## config.mk

```make
export PLATFORM = asap7
export DESIGN_NAME = mult_sched_flat
export DESIGN_NICKNAME = d
export VERILOG_FILES = /design/src/rtl/mult_sched_if.sv /design/src/rtl/mult_sched.sv /design/src/flat_wrapper.sv
export SDC_FILE = /design/constraint.sdc
export NUM_CORES = 1
export LEC_CHECK = 0
export BUFFER_PORTS_ARGS = -buffer_cell BUFx2_ASAP7_75t_R
export CAP_MARGIN = 30
export CORE_MARGIN = 0.5
export CORE_UTILIZATION = 54
export CORNER = BC
export CTS_BUF_LIST = BUFx16f_ASAP7_75t_R
export DETAILED_ROUTE_END_ITERATION = 12
export PLACE_DENSITY = 0.9
export SETUP_SLACK_MARGIN = 20.0
export SLEW_MARGIN = 20
export SYNTH_ARGS = -nofsm -noshare
export SYNTH_HDL_FRONTEND = slang
export SYNTH_SLANG_ARGS = --single-unit
```

## constraint.sdc

```tcl
# times in ps, capacitances in fF
create_clock -name CLK -period 450 [get_ports CLK]
set_clock_uncertainty 20 [all_clocks]
set_input_delay 90 -clock CLK [delete_from_list [all_inputs] [get_ports CLK]]
set_output_delay 90 -clock CLK [all_outputs]
set_load 2 [all_outputs]
```

## src/rtl/mult_sched_if.sv

```systemverilog
// Requester-side bus of the mult_sched multiplier scheduler.
// master = requester side, slave = scheduler side.
interface mult_sched_if #(
    parameter int unsigned NREQ = 4
) ();
    logic [NREQ-1:0]   req;
    logic [4*NREQ-1:0] req_mplier;
    logic [4*NREQ-1:0] req_mcand;
    logic [NREQ-1:0]   gnt;
    logic [NREQ-1:0]   rsp_valid;
    logic [6:0]        rsp_product;
    logic              rsp_err;

    modport master (
        output req, req_mplier, req_mcand,
        input  gnt, rsp_valid, rsp_product, rsp_err
    );

    modport slave (
        input  req, req_mplier, req_mcand,
        output gnt, rsp_valid, rsp_product, rsp_err
    );
endinterface

```

## src/rtl/mult_sched.sv

```systemverilog
// Round-robin scheduler sharing one sequential 4x4 signed multiplier among NREQ requesters.
// Optional BUSY timeout with error response: define MULT_SCHED_TIMEOUT_EN.
module mult_sched #(
    parameter int unsigned NREQ = 4
) (
    input  logic              CLK,
    input  logic              RSTn,
    mult_sched_if.slave       bus,
    output logic              mul_St,
    output logic [3:0]        mul_Mplier,
    output logic [3:0]        mul_Mcand,
    input  logic [6:0]        mul_Product,
    input  logic              mul_Done
);
    localparam int unsigned IDXW        = $clog2(NREQ);
    localparam int unsigned INIT_CYCLES = 6;

    typedef enum logic [2:0] {INIT, IDLE, START, BUSY, RESP} state_t;

    state_t            state, state_d;
    logic [2:0]        cnt, cnt_d;          // INIT flush count, BUSY timeout count
    logic [IDXW-1:0]   last_winner, last_winner_d;
    logic [IDXW-1:0]   pick;
    logic [IDXW+1:0]   op_base;
    logic              any_req;

    logic [NREQ-1:0]   gnt_q, gnt_d;
    logic [NREQ-1:0]   rsp_valid_q, rsp_valid_d;
    logic [6:0]        rsp_product_q, rsp_product_d;
    logic              mul_st_q, mul_st_d;
    logic [3:0]        mplier_q, mplier_d;
    logic [3:0]        mcand_q, mcand_d;
`ifdef MULT_SCHED_TIMEOUT_EN
    logic              rsp_err_q, rsp_err_d;
`endif

    function automatic logic [IDXW-1:0] rr_idx(input logic [IDXW-1:0] base, input int unsigned k);
        return IDXW'((32'(base) + k) % NREQ);
    endfunction

    // Round-robin winner: first requester after last_winner, wrapping modulo NREQ
    always_comb begin
        any_req = |bus.req;
        pick    = last_winner;
        for (int unsigned k = NREQ; k > 0; k--) begin
            if (bus.req[rr_idx(last_winner, k)]) begin
                pick = rr_idx(last_winner, k);
            end
        end
        op_base = {pick, 2'b00};
    end

    // Next-state and registered-output values
    always_comb begin
        state_d       = state;
        cnt_d         = cnt;
        last_winner_d = last_winner;
        gnt_d         = gnt_q;
        rsp_valid_d   = '0;
        rsp_product_d = rsp_product_q;
        mul_st_d      = 1'b0;
        mplier_d      = mplier_q;
        mcand_d       = mcand_q;
`ifdef MULT_SCHED_TIMEOUT_EN
        rsp_err_d     = 1'b0;
`endif
        case (state)
            INIT: begin
                cnt_d = cnt + 3'd1;
                if (cnt == 3'(INIT_CYCLES - 1)) begin
                    cnt_d   = '0;
                    state_d = IDLE;
                end
            end
            IDLE: begin
                if (any_req) begin
                    gnt_d         = '0;
                    gnt_d[pick]   = 1'b1;
                    last_winner_d = pick;
                    mplier_d      = bus.req_mplier[op_base +: 4];
                    mcand_d       = bus.req_mcand[op_base +: 4];
                    mul_st_d      = 1'b1;
                    state_d       = START;
                end
            end
            START: begin
                cnt_d   = '0;
                state_d = BUSY;
            end
            BUSY: begin
                if (mul_Done) begin
                    rsp_product_d = mul_Product;
                    rsp_valid_d   = gnt_q;
                    state_d       = RESP;
                end
`ifdef MULT_SCHED_TIMEOUT_EN
                else if (cnt == 3'd7) begin
                    rsp_product_d = '0;
                    rsp_valid_d   = gnt_q;
                    rsp_err_d     = 1'b1;
                    state_d       = RESP;
                end else begin
                    cnt_d = cnt + 3'd1;
                end
`endif
            end
            RESP: begin
                gnt_d = '0;
                cnt_d = '0;
`ifdef MULT_SCHED_TIMEOUT_EN
                // A timed-out multiplier may be wedged; flush it again
                state_d = rsp_err_q ? INIT : IDLE;
`else
                state_d = IDLE;
`endif
            end
            default: state_d = INIT;
        endcase
    end

    always_ff @(posedge CLK or negedge RSTn) begin
        if (!RSTn) begin
            state       <= INIT;
            cnt         <= '0;
            last_winner <= IDXW'(NREQ - 1);
        end else begin
            state       <= state_d;
            cnt         <= cnt_d;
            last_winner <= last_winner_d;
        end
    end

    always_ff @(posedge CLK or negedge RSTn) begin
        if (!RSTn) begin
            gnt_q         <= '0;
            rsp_valid_q   <= '0;
            rsp_product_q <= '0;
            mul_st_q      <= 1'b0;
            mplier_q      <= '0;
            mcand_q       <= '0;
        end else begin
            gnt_q         <= gnt_d;
            rsp_valid_q   <= rsp_valid_d;
            rsp_product_q <= rsp_product_d;
            mul_st_q      <= mul_st_d;
            mplier_q      <= mplier_d;
            mcand_q       <= mcand_d;
        end
    end

`ifdef MULT_SCHED_TIMEOUT_EN
    always_ff @(posedge CLK or negedge RSTn) begin
        if (!RSTn) begin
            rsp_err_q <= 1'b0;
        end else begin
            rsp_err_q <= rsp_err_d;
        end
    end
    assign bus.rsp_err = rsp_err_q;
`else
    assign bus.rsp_err = 1'b0;
`endif

    assign bus.gnt         = gnt_q;
    assign bus.rsp_valid   = rsp_valid_q;
    assign bus.rsp_product = rsp_product_q;
    assign mul_St          = mul_st_q;
    assign mul_Mplier      = mplier_q;
    assign mul_Mcand       = mcand_q;
endmodule
```

## src/flat_wrapper.sv

```systemverilog
// flat-port wrapper written by rule: the top's interface ports become plain ports
module mult_sched_flat 
#(
    parameter int unsigned NREQ = 4
)
  (CLK, RSTn, mul_St, mul_Mplier, mul_Mcand, mul_Product, mul_Done, bus_req, bus_req_mplier, bus_req_mcand, bus_gnt, bus_rsp_valid, bus_rsp_product, bus_rsp_err);
  mult_sched_if #(.NREQ(NREQ)) bus_i ();
  input  logic CLK;
  input  logic RSTn;
  output logic mul_St;
  output logic [3:0] mul_Mplier;
  output logic [3:0] mul_Mcand;
  input  logic [6:0] mul_Product;
  input  logic mul_Done;
  input wire logic [$bits(bus_i.req)-1:0] bus_req;
  input wire logic [$bits(bus_i.req_mplier)-1:0] bus_req_mplier;
  input wire logic [$bits(bus_i.req_mcand)-1:0] bus_req_mcand;
  output wire logic [$bits(bus_i.gnt)-1:0] bus_gnt;
  output wire logic [$bits(bus_i.rsp_valid)-1:0] bus_rsp_valid;
  output wire logic [$bits(bus_i.rsp_product)-1:0] bus_rsp_product;
  output wire logic [$bits(bus_i.rsp_err)-1:0] bus_rsp_err;
  assign bus_i.req = bus_req;
  assign bus_i.req_mplier = bus_req_mplier;
  assign bus_i.req_mcand = bus_req_mcand;
  assign bus_gnt = bus_i.gnt;
  assign bus_rsp_valid = bus_i.rsp_valid;
  assign bus_rsp_product = bus_i.rsp_product;
  assign bus_rsp_err = bus_i.rsp_err;
  mult_sched #(.NREQ(NREQ)) u_core (.CLK(CLK), .RSTn(RSTn), .bus(bus_i), .mul_St(mul_St), .mul_Mplier(mul_Mplier), .mul_Mcand(mul_Mcand), .mul_Product(mul_Product), .mul_Done(mul_Done));
endmodule
```

==> results of run 1 <==
cell usage in the layout (no fill, tap or decap), drive strengths merged:
cell / synthesis / layout
NAND2: 7 / 7
OR3: 8 / 8
BUF: 6 / 74
AND2: 30 / 30
AO22: 4 / 4
INV: 38 / 40
OR4: 2 / 2
OA211: 5 / 5
AO32: 3 / 3
OR2: 1 / 1
AND4: 4 / 4
AOI21: 2 / 2
AO221: 6 / 6
DFFASRHQN: 32 / 32
OAI21: 3 / 3
AO21: 22 / 22
TIELO: 1 / 1
NOR2: 7 / 7
OA21: 9 / 9
TIEHI: 1 / 32
logic make-up after synthesis:
group | Yosys count | synth area share
flip-flops | 32 | 0.4638
buffers and inverters | 44 | 0.08974
AND/OR/NAND/NOR | 59 | 0.2207
other | 2 | 0.003344
AO/OA/AOI/OAI | 54 | 0.2224
how the worst max path moves through the flow:
stage,start,endpoint,slack [ps]
2_1_floorplan,bus_req[1],u_core.mul_Mcand[0],204
3_3_place_gp,bus_req[1],u_core.bus.gnt[1],169
3_5_place_dp,bus_req[1],u_core.mul_Mcand[0],167
4_1_cts,bus_req[1],u_core.bus.gnt[1],197
5_1_grt,bus_req[1],u_core.bus.gnt[0],190
6_report,bus_req[1],u_core.mul_Mplier[0],196
per-layer routing:
metal / GRT usage / vias up
M7: 0 / -
M6: 0 / 0
M5: 0.02386 / 0
M4: 0.04558 / 23
M3: 0.2139 / 135
M2: 0.2220 / 1029
M1: - / 795
area by class of cell:
type                    instances  area [µm²]
clock buffers                   5       1.604
multi-input cells             113       11.59
clock inverters                 2      0.1021
well taps                      50       1.458
repair buffers                 69       5.030
inverters                      38       1.706
tie cells                      33       1.443
fillers                       261       11.59
flip-flops and latches         32       12.13
stage by stage:
stage	util	setup WS [ps]	hold slack (ps)	power, mW
final	0.7516	195.6	19.93	0.6692
after global routing	0.7516	190.4	21.42	0.6911
after CTS	0.7516	196.8	20.64	0.6708
after detailed placement	0.7150	166.9	20.59	0.5232
after global placement	0.7150	168.9	19.45	0.5178
after floorplan	-	204.5	18.85	0.4669
flip-flops by register name, summed over array words and instances, names as in the netlist:
name                    cells
u_core.bus.gnt              4
u_core.bus.rsp_product      7
u_core.bus.rsp_valid        4
u_core.cnt                  3
u_core.last_winner          2
u_core.mul_Mcand            4
u_core.mul_Mplier           4
u_core.mul_St               1
u_core.state                3
worst max-delay path, delay by kind of cell:
family | cells | cell delay (ps)
and+or+nand+nor | 3 | 83
AOI/OAI and AO/OA | 2 | 32
buffers and inverters | 3 | 41
power by group through the flow:
stage	clock, mW	sequential (mW)	combinational [mW]
after floorplan	0	0.189	0.278
after global placement	0	0.196	0.322
after detailed placement	0	0.197	0.326
after CTS	0.148	0.196	0.327
after global routing	0.152	0.199	0.340
final	0.147	0.196	0.326
==> qor.txt, run 1 <==
status: finished, final reports clean
crit share post-route: 0.5653
WS Path Type: input port to flip-flop
WHS Path Cells: 1
syn avg cell area: 0.1369 µm²
Period minus WS final: 254.4 ps
maxcap violations: 0
max layer used: M5
cell taking the most area after synthesis: DFFASRHQNx1
wire length on M2: 171 µm
top cell type's share of synthesized area: 0.4638
Slowest-stage cell, CP: OR4x2
area of placed instances: 33.36 µm²
max_slew headroom: 0.6662
grt total ovfl: 0
Comb pwr share: 0.487
Layout area overhead: 34.06%
Post-CTS Setup Repair Bufs: 0
RSZ-0062 raised after global routing: no
Worst path max stage delay: 49 ps
DR vias: 1982
Req. time, crit path: 445 ps
Inserted Diodes: 0
die area: 63.35 µm²
clock transition at the registers of the reported paths: 7 ps
CTS Buffer Depth: 2
Die Y: 7.959 µm
Final Hold Fails: 0
Synth Flop Type: DFFASRHQNx1
GP Congestion: 0.5247
min-delay src: u_core.bus.gnt[1]
Wirelength per Cell: 1.412 µm
first-pass GRT wire length: 797 µm
leakage: 17.75 nW
Post-DP HPWL: 381.7 µm
Cell Count Post-Placement: 335
M4 routed WL: 65 µm
htree depth: 2
VDD IR max: 4.584 mV
FP Rows: 25
DR WL M3: 234 µm
Core Region: 46.66 µm²
aggregate routed wire length: 483 µm
initial core utilization: 0.5606
PwrDens: 19080 mW/mm²
most frequent cell after synthesis: INVx1
Net Switching: 234.3 µW
crit end category: flip-flop
Synth warnings: 1
synthesized area: 26.16 µm²
TritonCTS Buffers: 5
# setup viols final: 0
nets: 338
Hold Crit Class: flip-flop to flip-flop
sequential power share: 0.293
Reg2Reg Launch Point: u_core.state[1]
worst skew pair latency: 31 ps
Mapped Cells: 191
Hold Crit Endpoint: u_core.bus.rsp_valid[1]
startpoint types: input port
cells on worst reg2reg path: 6
worst path arrival time: 249 ps
sequential area share after synthesis: 0.4638
vias in the first global route: 1903
port bufs: 69
setup tns final: 0 ps
number of nets still failing antenna checks after routing: 0
Yosys cell types: 28
DRC errors left: 0
fin. max-slew vios: 0
via density per instance: 5.795
hold buffers post-CTS: 0
Crit Reg-Reg Endpoint: u_core.mul_Mplier[0]
Post-CTS Resized: 0
share of cells above drive strength 1: 0.4384
Area contributors post-synth: DFFASRHQNx1 46%, AND2x2 7.7%, AO21x1 7.4%, INVx1 6.2%, AND2x4 3.9%
asr flop ratio synth: 1.000
CP cell instances: BUFx2 > OR4x1 > INVx1 > OR4x2 > INVx4 > AND2x4 > OA21x2 > AO221x2
Synth Register Bits: 32
clock sinks: 32
Clock power frac: 0.220
I/O Pins: 71
Worst-Margin Slew: 106.8 ps
drt pass-1 iters: 3
FMAX: 3.931 GHz
r2r setup slk: 213 ps
Pint: 434.8 µW
drt initial violations: 38
largest net degree at the start of global routing: 33
CTS tree: done
Die Width: 7.959 µm
switch share: 0.3502
crit-path max FO: 14
global-route usage over all layers: 0.1036
fin area: 35.06 µm²
Commonest cells post-synth: 37 x INVx1, 32 x DFFASRHQNx1, 23 x AND2x2
Cell Count, Final, Fillers Out: 342
Root Buffer Master: BUFx16f
No activity file was read; power rests on OpenSTA's default activity.
==> inputs of run 2 (changes only) <==
--- a/config.mk
+++ b/config.mk
@@ -8,11 +8,11 @@
 export BUFFER_PORTS_ARGS = -buffer_cell BUFx2_ASAP7_75t_R
 export CAP_MARGIN = 30
 export CORE_MARGIN = 0.5
-export CORE_UTILIZATION = 54
+export CORE_UTILIZATION = 46
 export CORNER = BC
 export CTS_BUF_LIST = BUFx16f_ASAP7_75t_R
 export DETAILED_ROUTE_END_ITERATION = 12
-export PLACE_DENSITY = 0.9
+export PLACE_DENSITY = 0.82
 export SETUP_SLACK_MARGIN = 20.0
 export SLEW_MARGIN = 20
 export SYNTH_ARGS = -nofsm -noshare
==> constraint.sdc (replaced) <==
# times in ps, capacitances in fF
create_clock -name CLK -period 210 [get_ports CLK]
set_clock_uncertainty 20 [all_clocks]
set_input_delay 42 -clock CLK [delete_from_list [all_inputs] [get_ports CLK]]
set_output_delay 42 -clock CLK [all_outputs]
set_load 2 [all_outputs]
==> run 2 against run 1 <==
Net effect: the run now ends with negative setup slack unresolved; sequential cell count is the same; total power increased by 140%; die area is 15% higher; sequential share of layout area decreased by 2.6 points; hold slack worse by 14 ps; critical endpoint is now u_core.mul_Mcand[1]; critical path depth is 1 lower; critical path type is now flip-flop to flip-flop; clock power increased by 120%.
==> qor.txt, run 2 (synthesized netlist as in run 1, its figures left out) <==
Die Width: 8.540 µm (+7.3%)
min-delay src: bus_req_mcand[7]
number of nets still failing antenna checks after routing: 0 (unchanged)
CP delay by family, top: compound AO/OA/AOI/OAI gates
Post-DP HPWL: 402.4 µm (+5.4%)
share of cells above drive strength 1: 0.4921 (+0.05371)
first-pass GRT wire length: 880 µm (+10%)
Root Buffer Master: BUFx16f
die area: 72.93 µm² (+15%)
switch share: 0.3453 (-0.004879)
DR vias: 2117 (+6.8%)
WS Path Type: flip-flop to flip-flop
area of placed instances: 35.09 µm² (+5.2%)
CP Buf/Inv Count: 1 (-2)
clock transition at the registers of the reported paths: 8 ps (about the same)
Die Y: 8.540 µm (+7.3%)
aggregate routed wire length: 519 µm (+7.5%)
r2r setup slk: -9 ps (-222 ps)
max reg flops: 7 (unchanged)
Reg2Reg Launch Point: u_core.last_winner[0]
nets: 360 (+6.5%)
max_slew headroom: 0.8174 (+0.1512)
leakage: 20.48 nW (+15%)
global-route usage over all layers: 0.09807 (-0.005489)
largest net degree at the start of global routing: 20 (-39%)
critical path depth in cells: 7 (-1)
startpoint types: flip-flop
initial core utilization: 0.4815 (-0.07914)
Post-Route Utilization: 0.6981 (-0.05349)
htree depth: 2 (unchanged)
fin. max-slew vios: 0 (unchanged)
Slowest-stage cell, CP: DFFASRHQNx1
CTS Buffer Depth: 2 (unchanged)
CTS tree: done
Worst-Margin Slew: 58.44 ps (-48.39 ps)
Crit path top cell by count: OA211x2
failing checks: negative setup slack
most frequent cells in the layout: 70 x BUFx2, 36 x INVx1, 32 x DFFASRHQNx1, 32 x TIEHIx1, 21 x AO21x1
DRC errors left: 0 (unchanged)
Final Hold Fails: 0 (unchanged)
CP cell instances: NAND2x1 > OA211x2 > OA21x2 > BUFx3 > AND2x4 > OR3x1 > OA211x2
Clock power frac: 0.203 (-0.017)
sequential power share: 0.252 (-0.041)
Crit Reg-Reg Endpoint: u_core.mul_Mcand[1]
Comb pwr share: 0.544 (+0.057)
# setup viols final: 7 (+7)
drt initial violations: 13 (-66%)
Req. time, crit path: 216 ps (-229 ps)
crit end category: flip-flop
TritonCTS Buffers: 5 (unchanged)
via density per instance: 5.737 (-1.0%)
Net Switching: 547.1 µW (+130%)
Worst path max stage delay: 54 ps (+5 ps)
Wirelength per Cell: 1.407 µm (-0.41%)
drt pass-1 iters: 2 (-1)
grt total ovfl: 0 (unchanged)
fin area: 37.92 µm² (+8.1%)
WHS Path Cells: 3 (+2)
Core Region: 54.33 µm² (+16%)
maxcap violations: 0 (unchanged)
Inserted Diodes: 0 (unchanged)
commonest non-fill, non-tap cell in the layout: BUFx2
Filler cells: 286 (+9.6%)
port bufs: 69 (unchanged)
vias in the first global route: 2074 (+9.0%)
Hold Crit Class: input port to flip-flop
crit-path max FO: 5 (-9)
I/O Pins: 71 (unchanged)
FP Rows: 27 (+8.0%)
status: complete, but fails checks
FMAX: 4.566 GHz
Period minus WS final: 219.0 ps
PwrDens: 41780 mW/mm² (+120%)
clock sinks: 32 (unchanged)
worst skew pair latency: 31 ps (about the same)
Layout area overhead: 44.98%
setup tns final: -51.95 ps (-51.95 ps)
worst path arrival time: 225 ps (-24 ps)
Hold Crit Endpoint: u_core.mul_Mcand[3]
VDD IR max: 11.55 mV (+150%)
final setup margin: -9.033 ps (-204.6 ps)
RSZ-0062 raised after global routing: yes
Pint: 1.037 mW (+140%)
cells on worst reg2reg path: 7 (+1)
crit share post-route: 1.043
GP Congestion: 0.5538 (+5.5%)
[run 2: per-layer routing]
metal  vias to the layer above  wire [µm]  track usage
M5                           0         10      0.01734
M4                          23         65      0.04093
M6                           0          0            0
M1                         842          -            -
M7                           -          0            0
M2                        1110        185       0.2083
M3                         142        259       0.2085
[run 2: layout make-up]
cell class	instances	area (µm²)	share of cell area
timing repair buffer	89	6.998	0.1845
clock buffer	5	1.604	0.04229
sequential	32	12.13	0.3199
tie	33	1.443	0.03806
inverter	38	1.735	0.04575
tap	54	1.575	0.04152
multi-input combinational	115	12.26	0.3233
clock inverter	3	0.1750	0.004614
[run 2: power by group through the flow]
stage / logic [mW] / registers [mW] / clock network [mW]
after floorplan: 0.602 / 0.405 / 0
after global placement: 0.793 / 0.402 / 0
after detailed placement: 0.803 / 0.403 / 0
after CTS: 0.844 / 0.400 / 0.325
after global routing: 0.902 / 0.404 / 0.331
final: 0.862 / 0.400 / 0.322
[run 2: worst min-delay path: stages]
cell,delay (ps)
BUFx2,11
OAI21x1,9
AOI21x1,6
[run 2: per-stage QoR]
| step | total power, mW | std cells | setup WS, ps | hold WS (ps) |
|---|---|---|---|---|
| 5_1_grt | 1.638 | 369 | -14.88 | 5.625 |
| 2_1_floorplan | 1.007 | 222 | -2.019 | -3.792 |
| 3_3_place_gp | 1.194 | 355 | -7.500 | 19.08 |
| 6_report | 1.584 | 369 | -9.033 | 5.472 |
| 3_5_place_dp | 1.206 | 355 | -8.950 | 19.77 |
| 4_1_cts | 1.569 | 368 | -8.165 | 5.735 |
[run 2: timing repair]
action	in CTS	in global routing
gates resized for setup	7	5
endpoints found under the setup margin	12	12
hold buffers	1	0
gates cloned	2	1
hold endpoints to repair	8	0
pin swaps	7	6
setup buffers	2	0
[run 2: worst max-delay path by stage]
stage / to / slack (ps) / start
final: u_core.mul_Mcand[1] / -9 / u_core.last_winner[0]
after global routing: u_core.mul_Mcand[1] / -15 / u_core.last_winner[0]
after CTS: u_core.mul_Mcand[0] / -8 / u_core.last_winner[0]
after detailed placement: u_core.bus.gnt[0] / -9 / bus_req[1]
after global placement: u_core.mul_Mcand[2] / -7 / bus_req[3]
after floorplan: u_core.mul_Mcand[0] / -2 / u_core.last_winner[0]
==> inputs of run 3 (changes only) <==
--- a/config.mk
+++ b/config.mk
@@ -14,6 +14,7 @@
 export DETAILED_ROUTE_END_ITERATION = 12
 export PLACE_DENSITY = 0.82
 export SETUP_SLACK_MARGIN = 20.0
+export SKIP_CTS_REPAIR_TIMING = 1
 export SLEW_MARGIN = 20
 export SYNTH_ARGS = -nofsm -noshare
 export SYNTH_HDL_FRONTEND = slang
==> run 3 against run 2 <==
Net effect: the flow finishes with violations (negative hold slack, negative setup slack); die area unchanged; clock power about the same; wire length down 1.3%; largest power group unchanged.
==> qor.txt, run 3 (synthesized netlist as in run 1, its figures left out) <==
register area: 12.13 µm² (unchanged)
Die Y: 8.540 µm (unchanged)
failing checks: negative hold slack, negative setup slack
Inserted Diodes: 0 (unchanged)
global-route usage over all layers: 0.09341 (-0.004665)
Layout area overhead: 44.31%
drt initial violations: 12 (-1)
worst skew pair latency: 31 ps (about the same)
via density per instance: 5.679 (-1.0%)
htree depth: 2 (unchanged)
clock sinks: 32 (unchanged)
CTS tree: done
Worst-Margin Slew: 58.50 ps (+0.06430 ps)
wire length on M2: 182 µm (-1.6%)
grt total ovfl: 0 (unchanged)
Clock power frac: 0.203 (about the same)
vias in the first global route: 2015 (-2.8%)
Crit path top cell by count: OA211x2
CTS Buffer Depth: 2 (unchanged)
Root Buffer Master: BUFx16f
Post-Route Utilization: 0.6948 (-0.003221)
Worst path max stage delay: 54 ps (about the same)
initial core utilization: 0.4815 (unchanged)
I/O Pins: 71 (unchanged)
multi-input logic area: 12.01 µm² (-2.0%)
Comb pwr share: 0.544 (about the same)
max_slew headroom: 0.8172 (about the same)
first-pass GRT wire length: 844 µm (-4.1%)
Net Switching: 543.3 µW (-0.70%)
Slowest-stage cell, CP: DFFASRHQNx1
crit end category: flip-flop
clock transition at the registers of the reported paths: 8 ps (about the same)
commonest non-fill, non-tap cell in the layout: BUFx2
PwrDens: 41950 mW/mm² (+0.39%)
Filler cells: 284 (-0.70%)
RSZ-0062 raised after global routing: yes
Core Region: 54.33 µm² (unchanged)
total power: 1.583 mW (about the same)
startpoint types: flip-flop
area of placed instances: 35.09 µm² (unchanged)
number of nets still failing antenna checks after routing: 0 (unchanged)
sequential power share: 0.253 (about the same)
Fin Hold WS: -0.8459 ps (-6.318 ps)
Hold Crit Class: input port to asynchronous set/reset pin
VDD IR max: 11.63 mV (+0.74%)
Period minus WS final: 220.2 ps (+1.206 ps)
crit-path max FO: 5 (unchanged)
switch share: 0.3431 (-0.002190)
drt pass-1 iters: 2 (unchanged)
FMAX: 4.541 GHz (-0.55%)
nets: 359 (-0.28%)
setup tns final: -77.82 ps (-25.86 ps)
largest net degree at the start of global routing: 20 (unchanged)
fin. max-slew vios: 0 (unchanged)
Pint: 1.040 mW (+0.26%)
most frequent cells in the layout: 69 x BUFx2, 36 x INVx1, 32 x DFFASRHQNx1, 32 x TIEHIx1, 21 x AO21x1
# setup viols final: 10 (+3)
Wirelength per Cell: 1.391 µm (-1.1%)
Post-DP HPWL: 402.4 µm (unchanged)
TritonCTS Buffers: 5 (unchanged)
worst path arrival time: 227 ps (about the same)
DR WL M3: 250 µm (-3.5%)
aggregate routed wire length: 512 µm (-1.3%)
crit share post-route: 1.049 (+0.005743)
GP Congestion: 0.5538 (unchanged)
Die Width: 8.540 µm (unchanged)
CP cell instances: NAND2x1 > OA211x2 > OA21x2 > BUFx3 > AND2x4 > OR3x1 > OA211x2
share of cells above drive strength 1: 0.4936 (+0.001567)
max reg flops: 7 (unchanged)
leakage: 20.24 nW (-1.2%)
WS Path Type: flip-flop to flip-flop
fin area: 37.75 µm² (-0.46%)
final setup margin: -10.24 ps (-1.206 ps)
FP Rows: 27 (unchanged)
pre-CTS setup slack: -8.950 ps (unchanged)
status: complete, but fails checks
Final Hold Fails: 8 (+8)
Req. time, crit path: 216 ps (about the same)
die area: 72.93 µm² (unchanged)
maxcap violations: 0 (unchanged)
DR vias: 2090 (-1.3%)
DRC errors left: 0 (unchanged)
port bufs: 69 (unchanged)
M4 routed WL: 69 µm (+6.2%)
## run 3: cell count changes in the layout (fill, tap and decap cells not counted), sizes merged
cell	before	now
AND2	31	30
## run 3: critical path, delay by kind of cell, from the launching register on
family / cells / cell delay [ps]
buffers and inverters: 1 / 17
AO/OA/AOI/OAI: 3 / 82
flip-flops: 1 / 54
AND/OR/NAND/NOR: 3 / 41
## run 3: per-layer routing
| metal | global-route usage | vias to the layer above | share of wire |
|---|---|---|---|
| M4 | 0.04270 | 23 | 0.13 |
| M1 | - | 839 | - |
| M7 | 0 | - | 0 |
| M6 | 0 | 0 | 0 |
| M2 | 0.1988 | 1082 | 0.36 |
| M3 | 0.1948 | 146 | 0.49 |
| M5 | 0.01734 | 0 | 0.020 |
## run 3: path summary, 6_finish.rpt
check | from | end | slack, ps | cells past startpoint
max | u_core.last_winner[0] | u_core.mul_Mcand[1] | -10 | 7
min | RSTn | u_core.cnt[1] | -0.8 | 1
max reg2reg | u_core.last_winner[0] | u_core.mul_Mcand[1] | -10 | 7
min reg2reg | u_core.bus.gnt[1] | u_core.bus.rsp_valid[1] | 19 | 1
max in group asynchronous | RSTn | u_core.bus.gnt[0] | 122 | 2
min in group CLK | mul_Product[5] | u_core.bus.rsp_product[5] | 6 | 2
## run 3: power groups by stage
| stage | combinational [mW] | sequential [mW] | clock, mW |
|---|---|---|---|
| after floorplan | 0.602 | 0.405 | 0 |
| after global placement | 0.793 | 0.402 | 0 |
| after detailed placement | 0.803 | 0.403 | 0 |
| after CTS | 0.805 | 0.400 | 0.325 |
| after global routing | 0.901 | 0.404 | 0.331 |
| final | 0.862 | 0.400 | 0.322 |
## run 3: final cells by class
type,instances,share of cell area
tap,54,0.04171
clock buffer,5,0.04249
multi-input combinational,114,0.3183
tie,33,0.03824
sequential,32,0.3214
clock inverter,3,0.004635
timing repair buffer,89,0.1873
inverter,38,0.04596
## run 3: through the flow
step / cells / hold slack [ps]
CTS: 363 / -0.5874
global placement: 355 / 19.08
global route: 368 / 0.01026
detailed placement: 355 / 19.77
finish: 368 / -0.8459
floorplan: 222 / -3.792
